This run uses the ASAP7 PDK with modified .lib files. The gates' delay, capacitance and power values were changed, so the results differ from those of the original ASAP7. The other PDK files (.lef, .gds, wire RC) are unchanged.

**config.mk**
```make
export PLATFORM = asap7
export DESIGN_NAME = countdown_timer
export DESIGN_NICKNAME = d
export VERILOG_FILES = /design/src/rtl/timer_pkg.sv /design/src/rtl/key_debounce.sv /design/src/rtl/countdown_timer.sv
export SDC_FILE = /design/constraint.sdc
export NUM_CORES = 1
export LEC_CHECK = 0
export ABC_AREA = 1
export BUFFER_PORTS_ARGS = -buffer_cell BUFx4_ASAP7_75t_R
export CORE_MARGIN = 1.2
export CORE_UTILIZATION = 30
export CORNER = WC
export DETAILED_ROUTE_END_ITERATION = 6
export GPL_ROUTABILITY_DRIVEN = 0
export PLACE_DENSITY = 0.43
export SETUP_SLACK_MARGIN = 30.0
export SYNTH_ARGS = -nofsm -noshare
export SYNTH_HDL_FRONTEND = slang
export SYNTH_SLANG_ARGS = --single-unit
export WC_NLDM_LIB_FILES = /design/modified/asap7sc7p5t_AO_RVT_SS_nldm_211120.lib /design/modified/asap7sc7p5t_INVBUF_RVT_SS_nldm_220122.lib /design/modified/asap7sc7p5t_OA_RVT_SS_nldm_211120.lib /design/modified/asap7sc7p5t_SIMPLE_RVT_SS_nldm_211120.lib /design/modified/asap7sc7p5t_SEQ_RVT_SS_nldm_220123.lib
```
**constraint.sdc**
```tcl
# times in ps, capacitances in fF
create_clock -name clk -period 560 [get_ports clk]
set_clock_uncertainty 10 [all_clocks]
set_input_delay 140 -clock clk [delete_from_list [all_inputs] [get_ports clk]]
set_output_delay 140 -clock clk [all_outputs]
set_load 0.5 [all_outputs]
```
**src/rtl/timer_pkg.sv**
```systemverilog
// Shared types and BCD helpers for the mm:ss countdown timer.
package timer_pkg;

    localparam int unsigned TENS_W    = 3;
    localparam int unsigned UNITS_W   = 4;
    localparam int unsigned TENS_MAX  = 5;
    localparam int unsigned UNITS_MAX = 9;

    typedef enum logic [1:0] {
        ST_SET   = 2'd0,
        ST_RUN   = 2'd1,
        ST_PAUSE = 2'd2,
        ST_DONE  = 2'd3
    } state_e;

    typedef struct packed {
        logic [TENS_W-1:0]  h;
        logic [UNITS_W-1:0] l;
    } bcd_pair_t;

    typedef struct packed {
        bcd_pair_t mm;
        bcd_pair_t ss;
    } bcd_time_t;

    // 00..59 increment, 59 wraps to 00
    function automatic bcd_pair_t bcd_inc(input bcd_pair_t p);
        bcd_pair_t r;
        r = p;
        if (p.l == UNITS_W'(UNITS_MAX)) begin
            r.l = '0;
            r.h = (p.h == TENS_W'(TENS_MAX)) ? '0 : p.h + TENS_W'(1);
        end else begin
            r.l = p.l + UNITS_W'(1);
        end
        return r;
    endfunction

    // 00..59 decrement, 00 wraps to 59
    function automatic bcd_pair_t bcd_dec(input bcd_pair_t p);
        bcd_pair_t r;
        r = p;
        if (p.l == '0) begin
            r.l = UNITS_W'(UNITS_MAX);
            r.h = (p.h == '0) ? TENS_W'(TENS_MAX) : p.h - TENS_W'(1);
        end else begin
            r.l = p.l - UNITS_W'(1);
        end
        return r;
    endfunction

    // One-second decrement; :00 borrows a minute
    function automatic bcd_time_t time_dec(input bcd_time_t t);
        bcd_time_t r;
        r    = t;
        r.ss = bcd_dec(t.ss);
        if (t.ss == '0) r.mm = bcd_dec(t.mm);
        return r;
    endfunction

endpackage

```
**src/rtl/key_debounce.sv**
```systemverilog
// Raw active-low key -> 2-FF synchroniser -> stability debouncer -> press pulse.
module key_debounce #(
    parameter int unsigned DEBOUNCE_CYC = 1000000
) (
    input  logic clk,
    input  logic rst_n,
    input  logic key_n_i,
    output logic press_o
);

    localparam int unsigned CNT_W = (DEBOUNCE_CYC > 1) ? $clog2(DEBOUNCE_CYC) : 1;

    logic             sync1_q, sync2_q;
    logic             level_q, level_d;
    logic             press_q, press_d;
    logic [CNT_W-1:0] cnt_q, cnt_d;

    // Level flips on the DEBOUNCE_CYC-th consecutive differing sample
    always_comb begin
        level_d = level_q;
        cnt_d   = '0;
        if (sync2_q != level_q) begin
            if (cnt_q == CNT_W'(DEBOUNCE_CYC - 1)) begin
                level_d = sync2_q;
            end else begin
                cnt_d = cnt_q + CNT_W'(1);
            end
        end
        press_d = level_q & ~level_d;
    end

    always_ff @(posedge clk) begin
        if (!rst_n) begin
            sync1_q <= 1'b1;
            sync2_q <= 1'b1;
            level_q <= 1'b1;
            cnt_q   <= '0;
            press_q <= 1'b0;
        end else begin
            sync1_q <= key_n_i;
            sync2_q <= sync1_q;
            level_q <= level_d;
            cnt_q   <= cnt_d;
            press_q <= press_d;
        end
    end

    assign press_o = press_q;

endmodule

```
**src/rtl/countdown_timer.sv**
```systemverilog
// mm:ss countdown timer: key-set time, 1 s tick run/pause, blinking alarm at 00:00.
module countdown_timer
    import timer_pkg::*;
#(
    parameter int unsigned CLK_HZ       = 50000000,
    parameter int unsigned DEBOUNCE_CYC = 1000000,
    parameter int unsigned BLINK_CYC    = 12500000
) (
    input  logic               clk,
    input  logic               rst_n,
    input  logic               key_start_n,
    input  logic               key_min_n,
    input  logic               key_sec_n,
    output logic [TENS_W-1:0]  min_h,
    output logic [UNITS_W-1:0] min_l,
    output logic [TENS_W-1:0]  sec_h,
    output logic [UNITS_W-1:0] sec_l,
    output logic               display_flag,
    output logic               alarm
);

    localparam int unsigned PRE_W = (CLK_HZ > 1) ? $clog2(CLK_HZ) : 1;
    localparam int unsigned BLK_W = (BLINK_CYC > 1) ? $clog2(BLINK_CYC) : 1;

    state_e           state_q, state_d;
    bcd_time_t        time_q, time_d;
    logic [PRE_W-1:0] pre_q, pre_d;
    logic [BLK_W-1:0] blink_q, blink_d;
    logic             disp_q, disp_d;
    logic             alarm_q, alarm_d;
    logic             ev_start, ev_min, ev_sec;
    logic             tick_c;

    key_debounce #(.DEBOUNCE_CYC(DEBOUNCE_CYC)) u_key_start (
        .clk(clk), .rst_n(rst_n), .key_n_i(key_start_n), .press_o(ev_start));
    key_debounce #(.DEBOUNCE_CYC(DEBOUNCE_CYC)) u_key_min (
        .clk(clk), .rst_n(rst_n), .key_n_i(key_min_n), .press_o(ev_min));
    key_debounce #(.DEBOUNCE_CYC(DEBOUNCE_CYC)) u_key_sec (
        .clk(clk), .rst_n(rst_n), .key_n_i(key_sec_n), .press_o(ev_sec));

    assign tick_c = (pre_q == PRE_W'(CLK_HZ - 1));

    always_comb begin
        state_d = state_q;
        time_d  = time_q;
        pre_d   = pre_q;
        blink_d = blink_q;
        disp_d  = disp_q;
        case (state_q)
            ST_SET: begin
                pre_d = '0;
                if (ev_min) time_d.mm = bcd_inc(time_q.mm);
                if (ev_sec) time_d.ss = bcd_inc(time_q.ss);
                // start qualifies on the pre-increment time
                if (ev_start && (time_q != '0)) state_d = ST_RUN;
            end
            ST_RUN: begin
                if (ev_start) begin
                    state_d = ST_PAUSE;
                end else begin
                    pre_d = tick_c ? '0 : pre_q + PRE_W'(1);
                    if (tick_c) begin
                        time_d = time_dec(time_q);
                        if (time_d == '0) state_d = ST_DONE;
                    end
                end
            end
            ST_PAUSE: begin
                if (ev_start) begin
                    state_d = ST_RUN;
                end else if (ev_sec) begin
                    time_d  = '0;
                    state_d = ST_SET;
                end
            end
            ST_DONE: begin
                pre_d = '0;
                if (ev_start || ev_min || ev_sec) begin
                    state_d = ST_SET;
                end else if (blink_q == BLK_W'(BLINK_CYC - 1)) begin
                    blink_d = '0;
                    disp_d  = ~disp_q;
                end else begin
                    blink_d = blink_q + BLK_W'(1);
                end
            end
            default: state_d = ST_SET;
        endcase
        // Outside DONE the display is steady and the blink phase is parked
        if (state_d != ST_DONE) begin
            disp_d  = 1'b1;
            blink_d = '0;
        end
        alarm_d = (state_d == ST_DONE);
    end

    always_ff @(posedge clk) begin
        if (!rst_n) begin
            state_q <= ST_SET;
            time_q  <= '0;
            pre_q   <= '0;
            blink_q <= '0;
            disp_q  <= 1'b1;
            alarm_q <= 1'b0;
        end else begin
            state_q <= state_d;
            time_q  <= time_d;
            pre_q   <= pre_d;
            blink_q <= blink_d;
            disp_q  <= disp_d;
            alarm_q <= alarm_d;
        end
    end

    assign min_h        = time_q.mm.h;
    assign min_l        = time_q.mm.l;
    assign sec_h        = time_q.ss.h;
    assign sec_l        = time_q.ss.l;
    assign display_flag = disp_q;
    assign alarm        = alarm_q;

endmodule

```
**asap7_excerpts/config.mk**
```make
# Excerpt of asap7/config.mk
# The design's config.mk overrides what is set with ?=.
export DONT_USE_CELLS          = *x1p*_ASAP7* *xp*_ASAP7*
export DONT_USE_CELLS          += SDF* ICG*
export PLACE_DENSITY ?= 0.60
export MIN_ROUTING_LAYER       ?= M2
export MIN_CLK_ROUTING_LAYER   ?= M4
export MAX_ROUTING_LAYER       ?= M7
```
**asap7_excerpts/tech.lef**
```lef
# Excerpt of asap7/lef/asap7_tech_1x_201209.lef
LAYER M2
  TYPE ROUTING ;
  DIRECTION HORIZONTAL ;
  WIDTH 0.018 ;
  PITCH 0.045 0.036 ;
END M2
LAYER M3
  TYPE ROUTING ;
  DIRECTION VERTICAL ;
  PITCH 0.036 ;
  WIDTH 0.018 ;
END M3
LAYER M4
  TYPE ROUTING ;
  DIRECTION HORIZONTAL ;
  PITCH 0.048 ;
  WIDTH 0.024 ;
END M4
LAYER M5
  TYPE ROUTING ;
  DIRECTION VERTICAL ;
  PITCH 0.048 ;
  WIDTH 0.024 ;
END M5
LAYER M6
  TYPE ROUTING ;
  DIRECTION HORIZONTAL ;
  PITCH 0.064 ;
  WIDTH 0.032 ;
END M6
LAYER M7
  TYPE ROUTING ;
  DIRECTION VERTICAL ;
  PITCH 0.064 ;
  WIDTH 0.032 ;
  TYPE ROUTING ;
  DIRECTION VERTICAL ;
END M7
# Excerpt of asap7/lef/asap7sc7p5t_28_R_1x_220121a.lef
SITE asap7sc7p5t
  CLASS CORE ;
  SIZE 0.054 BY 0.270 ;
END asap7sc7p5t
```
**asap7_excerpts/setRC.tcl**
```tcl
# Excerpt of asap7/setRC.tcl
# kohm/um and fF/um, for estimates until the routed wires are extracted.
set_layer_rc -layer M2 -resistance 4.62311E-02 -capacitance 1.84542E-01
set_layer_rc -layer M3 -resistance 3.63251E-02 -capacitance 1.53955E-01
set_layer_rc -layer M4 -resistance 2.03083E-02 -capacitance 1.89434E-01
set_layer_rc -layer M5 -resistance 1.93005E-02 -capacitance 1.71593E-01
set_layer_rc -layer M6 -resistance 1.18619E-02 -capacitance 1.76146E-01
set_layer_rc -layer M7 -resistance 1.25311E-02 -capacitance 1.47030E-01
set_wire_rc -signal -resistance 3.23151E-02 -capacitance 1.73323E-01
set_wire_rc -clock -resistance 5.13971E-02 -capacitance 1.44549E-01
```
**asap7_excerpts/modified/cells.lib**
```liberty
/* modified .lib: these are not the original PDK's values */
/* An excerpt, not the whole library; the values are the modified ones that the flow read. Cells:
   for some kinds of gate, the type with the most total area after synthesis of run 1. It also
   covers part of the worst setup path after synthesis of run 1. Delay tables are given for some
   arcs of that path, cut to the rows and columns near its slews and loads. Where several tables fit
   an arc's edges, the slowest sets its delay; tables that set no delay on this path are left out.
   Further tables are examples, with their first few index points only. Units and nominal
   conditions, the same in each file, are given once. Everything else is left out. */
/* /design/modified/asap7sc7p5t_AO_RVT_SS_nldm_211120.lib (modified) */
library (asap7sc7p5t_AO_RVT_SS_nldm_211120) {
  delay_model : table_lookup;
  capacitive_load_unit (1,ff);
  leakage_power_unit : "1pW";
  time_unit : "1ps";
  voltage_unit : "1V";
  nom_voltage : 0.63;
  lu_table_template (delay_template_7x7_x1) {
    variable_1 : input_net_transition;
    variable_2 : total_output_net_capacitance;
  }
  cell (AO21x1_ASAP7_75t_R) {
    area : 0.08748;
    leakage_power () {
      value : 1292.41;
    }
    pin (Y) {
      direction : output;
      function : "(A1 * A2) + (B)";
      max_capacitance : 46.08;
      timing () {
        related_pin : "A1";
        timing_sense : positive_unate;
        timing_type : combinational;
        cell_rise (delay_template_7x7_x1) {
          index_1 ("5, 10");
          index_2 ("0.72, 1.44, 2.88");
          values ( \
            "30.1724, 36.5929, 48.4219", \
            "31.7164, 38.1407, 49.968" \
          );
        }
      }
    }
    pin (A1) {
      direction : input;
      capacitance : 0.529941;
      rise_capacitance : 0.529941;
      fall_capacitance : 0.522272;
    }
    pin (A2) {
      direction : input;
      capacitance : 0.5441;
      rise_capacitance : 0.543854;
      fall_capacitance : 0.5441;
    }
    pin (B) {
      direction : input;
      capacitance : 0.545015;
      rise_capacitance : 0.541101;
      fall_capacitance : 0.545015;
    }
  }
}
/* /design/modified/asap7sc7p5t_INVBUF_RVT_SS_nldm_220122.lib (modified) */
library (asap7sc7p5t_INVBUF_RVT_SS_nldm_211120) {
  lu_table_template (delay_template_7x7_x1) {
    variable_1 : input_net_transition;
    variable_2 : total_output_net_capacitance;
  }
  power_lut_template (power_template_7x7_x1) {
    variable_1 : input_transition_time;
    variable_2 : total_output_net_capacitance;
  }
  cell (BUFx12f_ASAP7_75t_R) {
    area : 0.26244;
    pin (Y) {
      direction : output;
      function : "A";
      max_capacitance : 368.64;
      timing () {
        related_pin : "A";
        timing_sense : positive_unate;
        timing_type : combinational;
        cell_rise (delay_template_7x7_x1) {
          index_1 ("10, 20, 40");
          index_2 ("11.52, 23.04");
          values ( \
            "33.4495, 42.1201", \
            "37.9644, 46.6647", \
            "46.1241, 54.7698" \
          );
        }
      }
    }
    pin (A) {
      direction : input;
      capacitance : 1.80591;
      rise_capacitance : 1.80591;
      fall_capacitance : 1.8051;
    }
  }
  cell (BUFx2_ASAP7_75t_R) {
    area : 0.0729;
    leakage_power () {
      value : 980.668;
    }
    pin (Y) {
      direction : output;
      function : "A";
      max_capacitance : 92.16;
    }
    pin (A) {
      direction : input;
      capacitance : 0.420395;
      rise_capacitance : 0.420395;
      fall_capacitance : 0.420291;
    }
  }
  cell (INVx1_ASAP7_75t_R) {
    area : 0.04374;
    leakage_power () {
      value : 480.867;
    }
    pin (Y) {
      direction : output;
      function : "!A";
      max_capacitance : 46.08;
      internal_power () {
        related_pin : "A";
        rise_power (power_template_7x7_x1) {
          index_1 ("5, 10, 20");
          index_2 ("0.72, 1.44");
          values ( \
            "0.0584858, 0.0593887", \
            "0.0568139, 0.0581009", \
            "0.0548982, 0.055788" \
          );
        }
      }
    }
    pin (A) {
      direction : input;
      capacitance : 0.457225;
      rise_capacitance : 0.457225;
      fall_capacitance : 0.456708;
    }
  }
  cell (INVx3_ASAP7_75t_R) {
    area : 0.0729;
    pin (Y) {
      direction : output;
      function : "!A";
      max_capacitance : 92.16;
      timing () {
        related_pin : "A";
        timing_sense : negative_unate;
        timing_type : combinational;
        cell_rise (delay_template_7x7_x1) {
          index_1 ("10, 20, 40");
          index_2 ("1.44, 2.88, 5.76");
          values ( \
            "7.89537, 10.4926, 15.6495", \
            "10.3751, 13.529, 18.5743", \
            "13.6728, 18.0561, 24.6551" \
          );
        }
      }
    }
    pin (A) {
      direction : input;
      capacitance : 1.29731;
      rise_capacitance : 1.29731;
      fall_capacitance : 1.29544;
    }
  }
}
/* /design/modified/asap7sc7p5t_OA_RVT_SS_nldm_211120.lib (modified) */
library (asap7sc7p5t_OA_RVT_SS_nldm_211120) {
  lu_table_template (delay_template_7x7_x1) {
    variable_1 : input_net_transition;
    variable_2 : total_output_net_capacitance;
  }
  cell (OAI21x1_ASAP7_75t_R) {
    area : 0.11664;
    leakage_power () {
      value : 1183.71;
    }
    pin (Y) {
      direction : output;
      function : "(!A1 * !A2) + (!B)";
      max_capacitance : 46.08;
      timing () {
        related_pin : "A2";
        timing_sense : negative_unate;
        timing_type : combinational;
        cell_rise (delay_template_7x7_x1) {
          index_1 ("10, 20");
          index_2 ("1.44, 2.88, 5.76");
          values ( \
            "19.316, 27.7811, 44.593", \
            "21.6735, 30.1018, 46.9996" \
          );
        }
      }
    }
    pin (A1) {
      direction : input;
      capacitance : 0.915134;
      rise_capacitance : 0.915134;
      fall_capacitance : 0.906447;
    }
    pin (A2) {
      direction : input;
      capacitance : 0.778187;
      rise_capacitance : 0.778187;
      fall_capacitance : 0.776524;
    }
    pin (B) {
      direction : input;
      capacitance : 1.03913;
      rise_capacitance : 1.03831;
      fall_capacitance : 1.03913;
    }
  }
}
/* /design/modified/asap7sc7p5t_SIMPLE_RVT_SS_nldm_211120.lib (modified) */
library (asap7sc7p5t_SIMPLE_RVT_SS_nldm_211120) {
  lu_table_template (delay_template_7x7_x1) {
    variable_1 : input_net_transition;
    variable_2 : total_output_net_capacitance;
  }
  power_lut_template (power_template_7x7_x1) {
    variable_1 : input_transition_time;
    variable_2 : total_output_net_capacitance;
  }
  cell (AND2x2_ASAP7_75t_R) {
    area : 0.08748;
    leakage_power () {
      value : 948.553;
    }
    pin (Y) {
      direction : output;
      function : "(A * B)";
      max_capacitance : 92.16;
      timing () {
        related_pin : "A";
        timing_sense : positive_unate;
        timing_type : combinational;
        cell_rise (delay_template_7x7_x1) {
          index_1 ("5, 10");
          index_2 ("1.44, 2.88, 5.76");
          values ( \
            "24.0819, 28.9105, 37.4153", \
            "25.2954, 30.1217, 38.6324" \
          );
        }
      }
    }
    pin (A) {
      direction : input;
      capacitance : 0.51462;
      rise_capacitance : 0.51462;
      fall_capacitance : 0.502727;
    }
    pin (B) {
      direction : input;
      capacitance : 0.563946;
      rise_capacitance : 0.563371;
      fall_capacitance : 0.563946;
    }
  }
  cell (NAND2x1_ASAP7_75t_R) {
    area : 0.08748;
    leakage_power () {
      value : 489.552;
    }
    pin (Y) {
      direction : output;
      function : "(!A) + (!B)";
      max_capacitance : 46.08;
      internal_power () {
        related_pin : "B";
        rise_power (power_template_7x7_x1) {
          index_1 ("5, 10");
          index_2 ("0.72, 1.44");
          values ( \
            "0.117674, 0.121355", \
            "0.112841, 0.11745" \
          );
        }
      }
    }
    pin (A) {
      direction : input;
      capacitance : 0.73067;
      rise_capacitance : 0.73067;
      fall_capacitance : 0.705012;
    }
    pin (B) {
      direction : input;
      capacitance : 0.730311;
      rise_capacitance : 0.730238;
      fall_capacitance : 0.730311;
    }
  }
  cell (NAND2x2_ASAP7_75t_R) {
    area : 0.1458;
    pin (Y) {
      direction : output;
      function : "(!A) + (!B)";
      max_capacitance : 92.16;
      timing () {
        related_pin : "A";
        timing_sense : negative_unate;
        timing_type : combinational;
        cell_rise (delay_template_7x7_x1) {
          index_1 ("10, 20, 40");
          index_2 ("2.88, 5.76");
          values ( \
            "16.2721, 23.4338", \
            "18.957, 26.0963", \
            "24.6463, 31.9476" \
          );
        }
      }
    }
    pin (A) {
      direction : input;
      capacitance : 1.41506;
      rise_capacitance : 1.41506;
      fall_capacitance : 1.36696;
    }
    pin (B) {
      direction : input;
      capacitance : 1.50965;
      rise_capacitance : 1.50965;
      fall_capacitance : 1.50783;
    }
  }
  cell (OR3x1_ASAP7_75t_R) {
    area : 0.08748;
    leakage_power () {
      value : 961.392;
    }
    pin (Y) {
      direction : output;
      function : "(A) + (B) + (C)";
      max_capacitance : 46.08;
      timing () {
        related_pin : "A";
        timing_sense : positive_unate;
        timing_type : combinational;
        cell_rise (delay_template_7x7_x1) {
          index_1 ("5, 10, 20");
          index_2 ("0.72, 1.44");
          values ( \
            "16.1707, 20.2673", \
            "17.6366, 21.7534", \
            "20.5602, 24.6551" \
          );
        }
      }
    }
    pin (A) {
      direction : input;
      capacitance : 0.494261;
      rise_capacitance : 0.494261;
      fall_capacitance : 0.493595;
    }
    pin (B) {
      direction : input;
      capacitance : 0.459813;
      rise_capacitance : 0.453878;
      fall_capacitance : 0.459813;
    }
    pin (C) {
      direction : input;
      capacitance : 0.460282;
      rise_capacitance : 0.452241;
      fall_capacitance : 0.460282;
    }
  }
  cell (XOR2x1_ASAP7_75t_R) {
    area : 0.17496;
    pin (Y) {
      direction : output;
      function : "(A * !B) + (!A * B)";
      max_capacitance : 46.08;
      timing () {
        related_pin : "A";
        timing_sense : positive_unate;
        timing_type : combinational;
        when : "!B";
        cell_rise (delay_template_7x7_x1) {
          index_1 ("10, 20, 40");
          index_2 ("1.44, 2.88");
          values ( \
            "36.6387, 47.7448", \
            "40.7384, 51.8019", \
            "47.8445, 58.8616" \
          );
        }
      }
    }
    pin (A) {
      direction : input;
      capacitance : 1.30905;
      rise_capacitance : 1.30905;
      fall_capacitance : 1.29388;
    }
    pin (B) {
      direction : input;
      capacitance : 1.3162;
      rise_capacitance : 1.3162;
      fall_capacitance : 1.27305;
    }
  }
  cell (XOR2x2_ASAP7_75t_R) {
    area : 0.16038;
    leakage_power () {
      value : 2699.05;
    }
    pin (Y) {
      direction : output;
      function : "(A * !B) + (!A * B)";
      max_capacitance : 92.16;
    }
    pin (A) {
      direction : input;
      capacitance : 0.787947;
      rise_capacitance : 0.728662;
      fall_capacitance : 0.787947;
    }
    pin (B) {
      direction : input;
      capacitance : 0.838075;
      rise_capacitance : 0.838075;
      fall_capacitance : 0.830631;
    }
  }
}
/* /design/modified/asap7sc7p5t_SEQ_RVT_SS_nldm_220123.lib (modified) */
library (asap7sc7p5t_SEQ_RVT_SS_nldm_220123) {
  lu_table_template (delay_template_7x7) {
    variable_1 : input_net_transition;
    variable_2 : total_output_net_capacitance;
  }
  power_lut_template (passive_power_template_7x1) {
    variable_1 : input_transition_time;
  }
  cell (DFFHQNx1_ASAP7_75t_R) {
    area : 0.2916;
    leakage_power () {
      value : 2361.18;
    }
    pin (QN) {
      direction : output;
      function : "IQN";
      max_capacitance : 46.08;
      timing () {
        related_pin : "CLK";
        timing_sense : non_unate;
        timing_type : rising_edge;
        cell_fall (delay_template_7x7) {
          index_1 ("5, 10");
          index_2 ("1.44, 2.88, 5.76");
          values ( \
            "82.6591, 96.6525, 117.025", \
            "84.5943, 98.6017, 118.98" \
          );
        }
      }
    }
    pin (CLK) {
      direction : input;
      capacitance : 0.410907;
      rise_capacitance : 0.410842;
      fall_capacitance : 0.410907;
      internal_power () {
        when : "(!D * !QN)";
        fall_power (passive_power_template_7x1) {
          index_1 ("5, 10, 20");
          values ( \
            "0.437763, 0.435723, 0.431749" \
          );
        }
      }
    }
    pin (D) {
      direction : input;
      capacitance : 0.482748;
      rise_capacitance : 0.482748;
      fall_capacitance : 0.477164;
    }
    ff (IQN,IQNN) {
      clocked_on : "CLK";
      next_state : "!D";
    }
  }
}
```
# results with the modified .lib
==> After elaboration in Yosys (flattened, before gate mapping) <==
Index checks and enable logic that the tools add are counted.
{ "totals": {"regBits": 140, "inputBits": 5} }
{ "op_classes": {"n_addsub": 13, "eq_ne": 25, "mux": 47, "n_bitwise": 12, "reduce_logical": 25} }
{ "ops": {"columns": ["cell", "n"], "rows": [
  ["adder 20 x 1 -> 20 bit, second input constant", 3],
  ["equality test 20 bit, second input constant", 3],
  ["two-way mux 14 bit", 4],
  ["two-way mux 26 bit", 2],
  ["case mux 26 bit (2 select lines)", 1],
  ["two-way mux 7 bit", 6],
  ["case mux 14 bit (3 select lines)", 1],
  ["two-way mux 3 bit", 11],
  ["two-way mux 4 bit", 7],
  ["adder 26 x 1 -> 26 bit, second input constant", 1],
  ["equality test 26 bit, second input constant", 1],
  ["adder 24 x 1 -> 24 bit, second input constant", 1],
  ["equality test 24 bit, second input constant", 1],
  ["two-way mux 24 bit", 1],
  ["zero test 14 bit", 1],
  ["two-way mux 2 bit", 7],
  ["AND reduction 7 bit", 2],
  ["nonzero test 14 bit", 1],
  ["!= test 2 bit, second input constant", 6],
  ["AND reduction 6 bit", 2],
  ["inverter 1 bit", 9],
  ["OR reduction 3 bit", 3],
  ["adder 4 x 1 -> 4 bit, second input constant", 2],
  ["equality test 4 bit, second input constant", 2],
  ["other kinds (22)", 44]
]} }

==> Longest topological paths before layout <==
Gate-level depths: netlist of run 1.
{ "depth": {"depth_word": 14, "mapped_depth": 20} }

==> Hierarchy <==
A second synthesis of run 1 with hierarchy kept.
{ "hier_totals": {"hier_cells": 1509, "hier_area_um2": 158.076} }
{ "by_module_without_submodules": {"columns": ["mod", "instances", "cells_each", "area_each_um2"], "rows": [
  ["countdown_timer", 1, 816, 83.252],
  ["key_debounce at u_key_min ...", 2, 235, 25.384],
  ["key_debounce at u_key_start", 1, 223, 24.057]
]} }

==> Least setup slack after synthesis of run 1 <==
OpenSTA, ideal clock, no wires.
{ "synth_path": {"kind": "register to register", "startpoint": "register time_q (netlist bit sec_l[0])", "endpoint": "register blink_q[14]", "setup_time_ps": 28.3, "arrival_time_ps": 425.2, "t_required_ps": 521.7, "path_slack_ps": 96.5, "stages_incl_launch_ff": 16, "path_buffers": 1, "synth_period_minus_slack_ps": 463.5, "path_cell_list": "DFFHQNx1 > NAND2x1 > INVx2 > NAND2x2 > INVx4 > NAND2x2 > INVx4 > NAND2x2 > XOR2x1 > NAND3x1 > OAI21x1 > NAND2x2 > INVx5 > BUFx12f > NAND3x2 > INVx3"} }
{ "synth_between": {"elab_chain_len": 12, "elab_cells_between_ends": 25, "classes_between": "add/sub: 1; eq/ne: 1; mux: 17; reduce/logical: 6"} }
{ "synth_lines": {"columns": ["element", "line", "source"], "rows": [
  ["from (decl)", "countdown_timer.sv:26", "bcd_time_t time_q, time_d;"],
  ["from (signal assigned)", "countdown_timer.sv:107", "time_q <= time_d;"],
  ["subtractor 4 x 1 -> 4 bit (tied with other cells)", "timer_pkg.sv:47", "r.l = p.l - UNITS_W'(1);"],
  ["two-way mux 4 bit (tied with other cells)", "timer_pkg.sv:43", "if (p.l == '0) begin"],
  ["two-way mux 4 bit (tied with other cells)", "countdown_timer.sv:62", "if (tick_c) begin"],
  ["two-way mux 4 bit (tied with other cells)", "countdown_timer.sv:58", "if (ev_start) begin"],
  ["two-way mux 4 bit (tied with other cells)", "countdown_timer.sv:49", "case (state_q)"],
  ["zero test 14 bit", "countdown_timer.sv:64", "if (time_d == '0) state_d = ST_DONE;"],
  ["two-way mux 2 bit", "countdown_timer.sv:64", null],
  ["two-way mux 2 bit", "countdown_timer.sv:62", null],
  ["two-way mux 2 bit", "countdown_timer.sv:58", null],
  ["case mux 2 bit (4 select lines) *", "countdown_timer.sv:49", null],
  ["!= test 2 bit *", "countdown_timer.sv:90", "if (state_d != ST_DONE) begin"],
  ["OR reduction 2 bit (no line) *", null, null],
  ["to (signal assigned)", "countdown_timer.sv:109", "blink_q <= blink_d;"],
  ["to (decl)", "countdown_timer.sv:28", "logic [BLK_W-1:0] blink_q, blink_d;"]
]} }
Every way passes the cells marked *; elsewhere a longest branch is shown, timed or not. The select of a mux whose other input is x is not followed.
A chain may end at the register's enable or synchronous reset.

==> Worst setup path after layout of run 1 <==
{ "layout_path": {"startpoint": "register time_q (netlist bit sec_l[0])", "endpoint": "register blink_q[17]"} }
The elaborated chain is that of the path after synthesis.

==> Cells and area after synthesis of run 1, for the excerpt's cell types <==
{ "synth_cell_usage": {"columns": ["cell", "n", "area_um2"], "rows": [
  ["DFFHQNx1", 140, 40.824],
  ["NAND2x1", 322, 28.169],
  ["INVx1", 396, 17.321],
  ["OR3x1", 92, 8.048],
  ["OAI21x1", 46, 5.365],
  ["XOR2x2", 24, 3.849],
  ["AO21x1", 29, 2.537],
  ["NAND2x2", 13, 1.895],
  ["BUFx2", 14, 1.021],
  ["INVx3", 4, 0.292],
  ["BUFx12f", 1, 0.262],
  ["XOR2x1", 1, 0.175],
  ["AND2x2", 1, 0.087],
  ["types not in the excerpt (17)", 190, 25.209],
  ["all cells", 1273, 135.055]
]} }

==> Worst setup path after synthesis of run 1, arc by arc <==
OpenSTA, ideal clock, no wires.
{ "synth_path_start": {"kind": "register to register", "launch_clk_at_ps": 0.0} }
{ "synth_path_arcs": {"columns": ["cell", "arc", "edge_in_out", "input_transition_ps", "output_load_fF", "arc_delay_ps", "out_arrival_ps"], "rows": [
  ["DFFHQNx1", "CLK->QN", "rise->fall", 0.0, 2.88, 94.7, 94.7],
  ["NAND2x1", "A->Y", "fall->rise", 58.8, 3.25, 38.9, 133.7],
  ["INVx2", "A->Y", "rise->fall", 49.0, 1.89, 16.7, 150.4],
  ["NAND2x2", "A->Y", "fall->rise", 17.2, 5.23, 24.0, 174.4],
  ["INVx4", "A->Y", "rise->fall", 36.4, 3.19, 13.9, 188.3],
  ["NAND2x2", "B->Y", "fall->rise", 13.9, 6.65, 25.0, 213.3],
  ["INVx4", "A->Y", "rise->fall", 43.9, 3.97, 16.4, 229.7],
  ["NAND2x2", "B->Y", "fall->rise", 16.8, 1.31, 12.3, 242.0],
  ["XOR2x1", "A->Y", "rise->rise", 15.5, 1.80, 41.6, 283.6],
  ["NAND3x1", "B->Y", "rise->fall", 44.1, 0.78, 15.5, 299.1],
  ["OAI21x1", "A2->Y", "fall->rise", 15.1, 3.19, 30.8, 329.9],
  ["NAND2x2", "B->Y", "rise->fall", 52.0, 2.57, 18.0, 347.9],
  ["INVx5", "A->Y", "fall->rise", 20.1, 6.85, 15.7, 363.6],
  ["BUFx12f", "A->Y", "rise->rise", 20.2, 16.25, 41.6, 405.2],
  ["NAND3x2", "A->Y", "rise->fall", 33.7, 1.30, 12.7, 417.9],
  ["INVx3", "A->Y", "fall->rise", 15.2, 0.48, 7.3, 425.2]
]} }
{ "synth_capture": {"arrival_time_ps": 425.2, "t_required_ps": 521.7, "path_slack_ps": 96.5} }

# results with the modified .lib
==> metrics.md, run 1 <==
| Metric | Value |
|---|---|
| Status | finished, final reports clean |
| Worst setup path class | register to register |
| Multi-input gate area | 73.4 µm² |
| Max-slew headroom | between 60 and 70% |
| DR vias/cell | 5.83 |
| Cell Chain, Critical Path | BUFx3 > NAND2x1 > INVx2 > NAND2x2 > INVx4 > NAND2x2 > INVx4 > NAND2x2 > XOR2x1 > NAND3x1 > OAI21x1 > NAND2x2 > INVx5 > NAND2x1 > INVx1 |
| Cell Pwr Density | approximately 2800 nW/µm² |
| GRT Residual Overflow | 0 |
| Netlist cell types | 30 |
| LEAKAGE | 1170 nW |
| Crit path DAT | about 640 ps |
| I/O pin count | 21 |
| DRC | 0 |
| Setup total negative slack | 0 ps |
| I/O Buffers | 20 |
| Cts bufs inserted | 17 |
| Register area | about 41 µm² |
| Clock-pin transition on the worst setup and hold timing paths | 31 ps |
| Synth area leaders | DFFHQNx1 30%, NAND2x1 21%, INVx1 13%, NAND3x1 11%, OR3x1 6.0% |
| Final Hold Vio Count | 0 |
| Worst-skew pair later-pin latency | 161 ps |
| DP HPWL | 1.80 mm |
| Starting DRT DRC Count | 125 |
| CP max FO | 16 |
| M3 routed WL | 1.07 mm |
| Worst VDD drop | 1.41 mV |
| Top-area cell type share of the netlist area | between 30% and 40% |
| Largest net degree at the start of global routing | 20 |
| M4 routed WL | 95 µm |
| CP delay by family, top | simple AND/OR/NAND/NOR gates |
| Most common cell on crit path | NAND2x2 |
| Syn-to-layout area delta | 9.91% |
| Total routed wirelength | 2.34 mm |
| Flops & latches, synth | 140 |
| Chip Width | 23.6 µm |
| Worst hold-check path type | input port to register |
| GRT Util Overall | approximately 5.4% |
| Post-synth top flop | DFFHQNx1 |
| FMAX | roughly 1900 MHz |
| Pre-CTS setup slack | 84.5 ps |
| CTS tree | built |
| Register area share after synthesis | between 30% and 40% |
| Mean Syn Cell Area | about 0.11 µm² |
| Final setup fails | 0 |
| Share of cells above drive strength 1 | 12.9% |
| Ys async rst share | 0% |
| Final slew viol count | 0 |
| Fin nets | 1325 |
| Core area | approximately 450 µm² |
| CP startpoint kind | register |
| Drt wl/cell | around 1.6 µm |
| Top-count cell post-synth | INVx1 |
| Worst path max stage delay | ~110 ps |
| Number of antenna diodes | 0 |
| Synthesized instance count | 1273 |
| Post-Syn Nets | 1278 |
| Via count | 8668 |
| Actual slew at the worst max-slew pin | 118 ps |
| First-pass GRT wire length | 3.85 mm |
| Period utilisation layout | 92.3% |
| RSZ-0062 raised after global routing | yes |
| CP bufs+invs | 6 |
| Top post-synthesis cells by count | 396 x INVx1, 322 x NAND2x1, 140 x DFFHQNx1 |
| CTS root buf | BUFx4 |
| Worst setup EP type | register |
| # fillers | 2263 |
| Synth warn | 1 |
| WL M2 | approximately 1.1 mm |
| Worst path required time | 687 ps |
| Clk sink count | 140 |
| First-pass DRT Iterations | 4 |
| Worst path slowest cell | DFFHQNx1 |
| Die Area | 558 µm² |
| Worst Setup Slack, final | between 40 and 50 ps |
| Yosys top cell by area | DFFHQNx1 |
| Initial Utilization | 30.3% |
| Min Clock Period, post-route | 517 ps |
| Deepest clock path buffer count | 2 |
| Vias in the first global route | 8288 |
| Post-DRT Antenna Nets | 0 |
| H-tree depth | 4 |
| WHS | 25.8 ps |
| Std cell rows | a little under 80 |
| Syn Std Cell Area | 135 µm² |
| MaxCap Viol Count | 0 |
| Die Y | 23.6 µm |
==> final cells by class <==
type	instances	area share, %
Timing Repair Buffer	50	3.37
Clock buffer	17	2.27
Clock inverter	14	1.62
Multi-Input combinational cell	692	49.4
Inverter	419	12.7
Sequential cell	140	27.5
Tap cell	156	3.06
==> layout by cell type (no fill, tap or decap), drive strengths merged, types with 25 or more instances in the layout <==
cell type,n
INV,429
OAI21,46
NAND3,94
OR3,92
OR4,31
AO21,29
NAND2,335
XOR2,25
DFFHQN,140
BUF,67
==> flip-flops by register name, summed over array words and instances (netlist names), 2 cells and up <==
signal	cells
pre_q	26
blink_q	24
u_key_min.cnt_q	20
u_key_sec.cnt_q	20
u_key_start.cnt_q	20
min_l	4
sec_l	4
min_h	3
sec_h	3
state_q	2
==> report_power, final <==
part | switching (mW) | total [mW] | internal [mW]
Sequential | 0.000336 | 0.226 | 0.226
Combinational | 0.00364 | 0.00621 | 0.00172
Clock | 0.0992 | 0.184 | 0.0847
Total | 0.103 | 0.417 | 0.312
==> final timing paths <==
| path | from | endpoint | slack (ps) | cells after the start |
|---|---|---|---|---|
| max | sec_l[0]$_SDFFE_PN0P_ | blink_q[17]$_SDFFE_PP0P_ | 43 | 15 |
| min | rst_n | u_key_start.sync2_q$_SDFF_PN1_ | 26 | 2 |
| max reg2reg | sec_l[0]$_SDFFE_PN0P_ | blink_q[17]$_SDFFE_PP0P_ | 43 | 15 |
| min reg2reg | u_key_min.sync1_q$_SDFF_PN1_ | u_key_min.sync2_q$_SDFF_PN1_ | 52 | 1 |
==> timing repair <==
item,in CTS,in global routing
endpoints found under the hold margin,0,3
hold buffers,0,3
endpoints found under the setup margin,11,6
setup buffers,10,6
resized for setup,5,5
==> logic make-up (layout without fill, tap and decap cells) <==
logic type / after synthesis / in the layout / synth area share (%)
compound gates: 89 / 89 / 7.21
flops: 140 / 140 / 30.2
buf+inv: 441 / 500 / 15.4
xor+xnor: 26 / 26 / 3.10
simple gates: 577 / 577 / 44.0
==> per-layer routing <==
layer / GRT usage [%] / part of all wire (%)
M2: 12.5 / 47
M3: 9.97 / 46
M4: 1.68 / 4.1
M5: 2.14 / 3.1
M6: 0 / 0
M7: 0 / 0
==> through the flow <==
step | utilization [%] | instance area (µm²) | power (mW) | std cells
2_1_floorplan | - | 135 | 0.240 | 1273
3_3_place_gp | 31.6 | 141 | 0.241 | 1438
3_5_place_dp | 31.6 | 141 | 0.241 | 1438
4_1_cts | 33.1 | 148 | 0.425 | 1479
5_1_grt | 33.3 | 148 | 0.433 | 1488
6_report | 33.3 | 148 | 0.417 | 1488
(Power assumes the default switching activity.)
==> run 2: changes to the inputs <==
==> constraint.sdc (replaced) <==
# times in ps, capacitances in fF
create_clock -name clk -period 560 [get_ports clk]
set_clock_uncertainty 10 [all_clocks]
set_input_delay 84 -clock clk [delete_from_list [all_inputs] [get_ports clk]]
set_output_delay 84 -clock clk [all_outputs]
set_load 0.5 [all_outputs]
# results with the modified .lib
==> run 2 against run 1 <==
Compared with the run above:
- worst setup slack better by 30 ps
- register-to-register slack better by 40 ps
- combinational power is 7.4% higher
- cell area fell by 0.78%
- sequential share of layout area is 0.21 points higher
- clock power barely moved
- global-route usage is essentially flat
- maximum frequency rose by 6.2%
- first-iteration DRC count increased by 7.2%
- critical path depth is 13 lower
==> metrics.md, run 2 (synthesized netlist as in run 1, its figures left out) <==
| Metric | Value |
|---|---|
| Placed Cells | 1439 (+0.070%) |
| Min Clock Period, post-route | 487 ps (-30.1 ps) |
| Top Registers | pre_q (26), blink_q (24) |
| Crit path DAT | 393 ps (-251 ps) |
| Number of antenna diodes | 0 (unchanged) |
| Post-DRT Antenna Nets | 0 (unchanged) |
| First-pass GRT wire length | 3.78 mm (-1.8%) |
| DRC | 0 (unchanged) |
| Share of cells above drive strength 1 | 11.9% (-0.98 points) |
| CP max FO | 6 (-10) |
| Clock-pin transition on the worst setup and hold timing paths | 30 ps (about the same) |
| Non-Filler Instances | 1480 (-0.54%) |
| Commonest cells after routing, fill and taps aside | 396 x INVx1, 322 x NAND2x1, 140 x DFFHQNx1 |
| Max-slew headroom | 37.8% (-25 points) |
| DR vias/cell | 5.73 (-1.6%) |
| RSZ-0062 raised after global routing | no |
| Worst-skew pair later-pin latency | 164 ps (+3 ps) |
| Actual slew at the worst max-slew pin | 199 ps (+81.4 ps) |
| Sequential Power Share | 54.0% (-0.4 points) |
| Initial Utilization | 30.3% (unchanged) |
| Worst setup EP type | primary output |
| Core area | 446 µm² (unchanged) |
| GRT Residual Overflow | 0 (unchanged) |
| Final Cell Area | 147 µm² (-0.78%) |
| Final slew viol count | 0 (unchanged) |
| Worst path slowest cell | DFFHQNx1 |
| H-tree depth | 4 (unchanged) |
| Worst VDD drop | 1.56 mV (+10%) |
| CTS root buf | BUFx4 |
| Switching power share of the total | 24.8% (about the same) |
| Pint | 0.314 mW (+0.63%) |
| Switch Pwr | 0.104 mW (+0.61%) |
| Final setup fails | 0 (unchanged) |
| Period utilisation layout | 86.9% (-5.4 points) |
| Total routed wirelength | 2.31 mm (-1.5%) |
| LEAKAGE | 1150 nW (-2.1%) |
| Most common cell after layout, fill and taps aside | INVx1 |
| Vias in the first global route | 7971 (-3.8%) |
| Final Hold Vio Count | 0 (unchanged) |
| Worst setup path class | register to primary output |
| First-pass DRT Iterations | 4 (unchanged) |
| Hold Crit Depth | 4 (+2) |
| Clk sink count | 140 (unchanged) |
| Deepest clock path buffer count | 2 (unchanged) |
| Die Area | 558 µm² (unchanged) |
| Starting DRT DRC Count | 134 (+7.2%) |
| CTS tree | built |
| Chip Width | 23.6 µm (unchanged) |
| Cts bufs inserted | 17 (unchanged) |
| MaxCap Viol Count | 0 (unchanged) |
| I/O Buffers | 20 (unchanged) |
| Cell Pwr Density | 2850 nW/µm² (+1.4%) |
| Status | finished, final reports clean |
| Via count | 8483 (-2.1%) |
| Die Y | 23.6 µm (unchanged) |
| Worst hold-check path type | input port to register |
| GRT Util Overall | 5.31% (-0.045 points) |
| Drt wl/cell | 1.56 µm (-0.92%) |
| Cell Chain, Critical Path | INVx1 > BUFx4 |
| Fin nets | 1316 (-0.68%) |
| Worst path max stage delay | 123 ps (+18 ps) |
| Largest reg by FF count | pre_q |
| Setup total negative slack | 0 ps (unchanged) |
| Largest net degree at the start of global routing | 18 (-10%) |
| Syn-to-layout area delta | 9.06% |
| Std cell rows | 78 (unchanged) |
| FMAX | 2050 MHz (+6.2%) |
| Clk network pwr share | 44.4% (+0.2 points) |
| DP HPWL | 1.77 mm (-2.0%) |
| Logic pwr share | 1.6% (about the same) |
| Max FFs per register | 26 (unchanged) |
| Worst Reg-to-Reg Cells | 14 (-1) |
| Worst path required time | 466 ps (-221 ps) |
| Placed instance area | 141 µm² (about the same) |
| I/O pin count | 21 (unchanged) |
| CP startpoint kind | register |
-- run 2: cell count changes in the layout (fill, tap and decap cells not counted), sizes merged --
| cell | delta |
|---|---|
| BUF | -8 |
-- run 2: timing repair --
item / 4_1_cts / 5_1_grt
resized for setup: 0 / 0
setup endpoints to repair: 0 / 1
hold buffers: 8 / 0
endpoints found under the hold margin: 14 / 0
setup buffers: 0 / 1
-- run 2: power groups by stage --
| stage | registers, mW | clock network [mW] | logic (mW) |
|---|---|---|---|
| 3_5_place_dp | 0.235 | 0 | 0.00627 |
| 2_1_floorplan | 0.235 | 0 | 0.00496 |
| 3_3_place_gp | 0.235 | 0 | 0.00625 |
| 5_1_grt | 0.226 | 0.203 | 0.00721 |
| 6_report | 0.226 | 0.186 | 0.00667 |
| 4_1_cts | 0.226 | 0.195 | 0.00686 |
-- run 2: final cells by class --
class,instances,area (µm²)
fillers,2207,299
flip-flops and latches,140,40.8
inverters,419,18.8
repair buffers,41,3.88
multi-input cells,692,73.4
clock buffers,18,3.48
well taps,156,4.55
clock inverters,14,2.35
-- run 2: path summary, 6_finish.rpt --
path                            slack (ps)                      endpoint                         start
worst max-delay path                    73                      sec_h[2]         sec_h[2]$_SDFFE_PN0P_
worst min-delay path                    21        pre_q[19]$_SDFFE_PN0P_                         rst_n
worst max register to register          83       blink_q[3]$_SDFFE_PP0P_         sec_l[0]$_SDFFE_PN0P_
worst min register to register          49  u_key_sec.sync2_q$_SDFF_PN1_  u_key_sec.sync1_q$_SDFF_PN1_
-- run 2: per-layer routing --
metal | share of wire, % | routed length (µm) | vias up | track usage (%)
M2 | 47 | 1080 | 4439 | 12.5
M5 | 2.9 | 68 | 0 | 2.19
M1 | - | - | 3836 | -
M4 | 4.1 | 95 | 42 | 1.66
M7 | 0 | 0 | - | 0
M3 | 46 | 1070 | 166 | 9.78
M6 | 0 | 0 | 0 | 0
-- run 2: metrics by stage --
stage / power (mW) / setup WS (ps) / utilization, % / hold WS (ps)
5_1_grt: 0.436 / 36.2 / 33.0 / 6.03
6_report: 0.419 / 73.3 / 33.0 / 21.4
4_1_cts: 0.428 / 44.0 / 33.0 / 10.9
3_3_place_gp: 0.241 / 89.8 / 31.6 / 55.3
2_1_floorplan: 0.240 / 96.5 / - / 55.1
3_5_place_dp: 0.241 / 82.9 / 31.6 / 56.3
-- run 2: critical path: cells and delay by family (launching register included) --
kind | cells | cell delay, ps
flops | 1 | 123
buf+inv | 2 | 106
==> run 3: changes to the inputs <==
- CORE_MARGIN: 1.2 -> 1
- GPL_TIMING_DRIVEN: default -> 0
- PLACE_DENSITY: 0.43 -> default
- PLACE_DENSITY_LB_ADDON: default -> 0.05
# results with the modified .lib
==> run 3 against run 2 <==
Compared with the run above:
- combinational power increased by 2%
- critical path depth increased by 13
- total power decreased by 1.1%
- critical endpoint is now blink_q[16]$_SDFFE_PP0P_
- largest power group unchanged
- maximum frequency decreased by 4.3%
- largest cell class unchanged
==> metrics.md, run 3 (synthesized netlist as in run 1, its figures left out) <==
| Metric | Value |
|---|---|
| Final Hold Vio Count | 0 (unchanged) |
| First-pass GRT wire length | 3.88 mm (+2.7%) |
| WL M2 | 1.18 mm (+9.5%) |
| I/O pin count | 21 (unchanged) |
| M4 routed WL | 73 µm (-23%) |
| DRC | 0 (unchanged) |
| FMAX | 1970 MHz (-4.3%) |
| DR vias/cell | 5.73 (about the same) |
| Commonest cells after routing, fill and taps aside | 395 x INVx1, 322 x NAND2x1, 140 x DFFHQNx1 |
| Die Area | 539 µm² (-3.4%) |
| Total routed wirelength | 2.40 mm (+4.2%) |
| CP bufs+invs | 6 (+4) |
| Chip Width | 23.2 µm (-1.7%) |
| Most common cell after layout, fill and taps aside | INVx1 |
| Clock-pin transition on the worst setup and hold timing paths | 30 ps (about the same) |
| Crit path DAT | 638 ps (+245 ps) |
| Deepest clock path buffer count | 2 (unchanged) |
| M3 routed WL | 1.10 mm (+3.3%) |
| Most common cell on crit path | NAND2x2 |
| Final setup fails | 0 (unchanged) |
| Max-slew headroom | 59.5% (+22 points) |
| Final Cell Area | 148 µm² (+0.16%) |
| Drt wl/cell | 1.61 µm (+3.4%) |
| Worst hold-check path type | input port to register |
| Worst path required time | 689 ps (+223 ps) |
| Worst setup path class | register to register |
| WHS | 26.4 ps (+4.96 ps) |
| Core area | 446 µm² (unchanged) |
| R2R Setup Slk | 51 ps (-32 ps) |
| CTS tree | built |
| Min Clock Period, post-route | 509 ps (+22.0 ps) |
| Starting DRT DRC Count | 125 (-6.7%) |
| Status | finished, final reports clean |
| Fin nets | 1327 (+0.84%) |
| Cts bufs inserted | 17 (unchanged) |
| Largest net degree at the start of global routing | 17 (-1) |
| Std cell rows | 78 (unchanged) |
| CTS root buf | BUFx4 |
| Worst path slowest cell | DFFHQNx1 |
| CP delay by family, top | simple AND/OR/NAND/NOR gates |
| I/O Buffers | 20 (unchanged) |
| Via count | 8546 (+0.74%) |
| Period utilisation layout | 90.8% (+3.9 points) |
| Die Y | 23.2 µm (-1.7%) |
| Cell Chain, Critical Path | NAND2x1 > INVx2 > NAND2x2 > INVx4 > NAND2x2 > INVx4 > NAND2x2 > XOR2x1 > NAND3x1 > OAI21x1 > NAND2x2 > INVx5 > BUFx12f > NAND3x2 > INVx3 |
| Final slew viol count | 0 (unchanged) |
| RSZ-0062 raised after global routing | yes |
| Clk sink count | 140 (unchanged) |
| Placed instance area | 142 µm² (+0.61%) |
| # fillers | 2298 (+4.1%) |
| First-pass DRT Iterations | 4 (unchanged) |
| Worst path max stage delay | 104 ps (-19 ps) |
| Top Registers | pre_q (26), blink_q (24) |
| Worst setup EP type | register |
| Share of cells above drive strength 1 | 12.7% (+0.80 points) |
| Max FFs per register | 26 (unchanged) |
| Cell Pwr Density | 2810 nW/µm² (-1.2%) |
| CP startpoint kind | register |
| CP max FO | 10 (+4) |
| Number of antenna diodes | 0 (unchanged) |
| LEAKAGE | 1160 nW (+1.0%) |
| Worst VDD drop | 1.51 mV (-2.8%) |
| H-tree depth | 4 (unchanged) |
| GRT Residual Overflow | 0 (unchanged) |
| Largest reg by FF count | pre_q |
| MaxCap Viol Count | 0 (unchanged) |
| DP HPWL | 1.82 mm (+3.1%) |
| Initial Utilization | 30.3% (unchanged) |
| Actual slew at the worst max-slew pin | 130 ps (-69.5 ps) |
| Syn-to-layout area delta | 9.23% |
| Worst-skew pair later-pin latency | 163 ps (about the same) |
| Post-DRT Antenna Nets | 0 (unchanged) |
| GRT Util Overall | 5.77% (+0.46 points) |
| Setup total negative slack | 0 ps (unchanged) |
| Vias in the first global route | 8051 (+1.0%) |
run 3: changes by cell type in the layout (fill, tap and decap cells not counted), moves of 2 or more:
cell / before / now
BUFx2: 8 / 20
BUFx4f: 1 / 4
INVx3: 4 / 6
INVx5: 6 / 4
INVx6: 3 / 1
run 3: worst paths after layout:
check                                                  start                      endpoint  depth (start not counted)
worst max register to register         sec_l[1]$_SDFFE_PN0P_      blink_q[16]$_SDFFE_PP0P_                         15
worst min-delay path                               key_min_n  u_key_min.sync1_q$_SDFF_PN1_                          4
worst min register to register  u_key_sec.sync1_q$_SDFF_PN1_  u_key_sec.sync2_q$_SDFF_PN1_                          1
worst max-delay path                   sec_l[1]$_SDFFE_PN0P_      blink_q[16]$_SDFFE_PP0P_                         15
run 3: worst register-to-register path, stage delays in order, from the launching register on:
cell	delay, ps
DFFHQNx1	104
NAND2x1	39
INVx2	18
NAND2x2	26
INVx4	16
NAND2x2	28
INVx4	21
NAND2x2	14
XOR2x1	44
NAND3x1	18
OAI21x1	35
NAND2x2	21
INVx5	19
BUFx12f	45
NAND3x2	20
INVx3	8
run 3: timing repair:
item                                    CTS  global route
cloned                                    0             0
hold buffers                              5             0
pin swaps                                 0             1
setup buffers                             0             5
gates resized for setup                   1             1
endpoints found under the setup margin    6            18
hold endpoints to repair                  5             0
run 3: metrics by stage:
stage	worst slack (ps)	power, mW	cells	util (%)
floorplan	96.5	0.240	1273	-
global placement	22.9	0.242	1449	31.8
detailed placement	22.7	0.242	1449	31.8
CTS	40.9	0.423	1486	33.0
global route	28.5	0.433	1491	33.1
finish	51.3	0.415	1491	33.1
run 3: cell type report:
type / instances / area, µm² / share of cell area [%]
inverter: 419 / 18.8 / 12.8
sequential: 140 / 40.8 / 27.7
timing repair buffer: 30 / 2.84 / 1.93
clock inverter: 9 / 1.06 / 0.721
clock buffer: 23 / 3.98 / 2.70
multi-input combinational: 692 / 73.4 / 49.7
tap: 156 / 4.55 / 3.08
buffer: 22 / 2.04 / 1.38
run 3: power by group:
| part | switching [mW] | internal [mW] | total [mW] |
|---|---|---|---|
| logic | 0.00392 | 0.00205 | 0.00681 |
| registers | 0.000327 | 0.226 | 0.227 |
| clock network | 0.0911 | 0.0901 | 0.181 |
| total | 0.0954 | 0.318 | 0.415 |
run 3: per-layer routing:
metal	global-route usage [%]	share of wire, %	vias to the layer above
M5	1.76	1.9	0
M3	10.6	46	134
M7	0	0	-
M1	-	-	3859
M2	14.0	49	4518
M4	1.94	3.0	35
M6	0	0	0
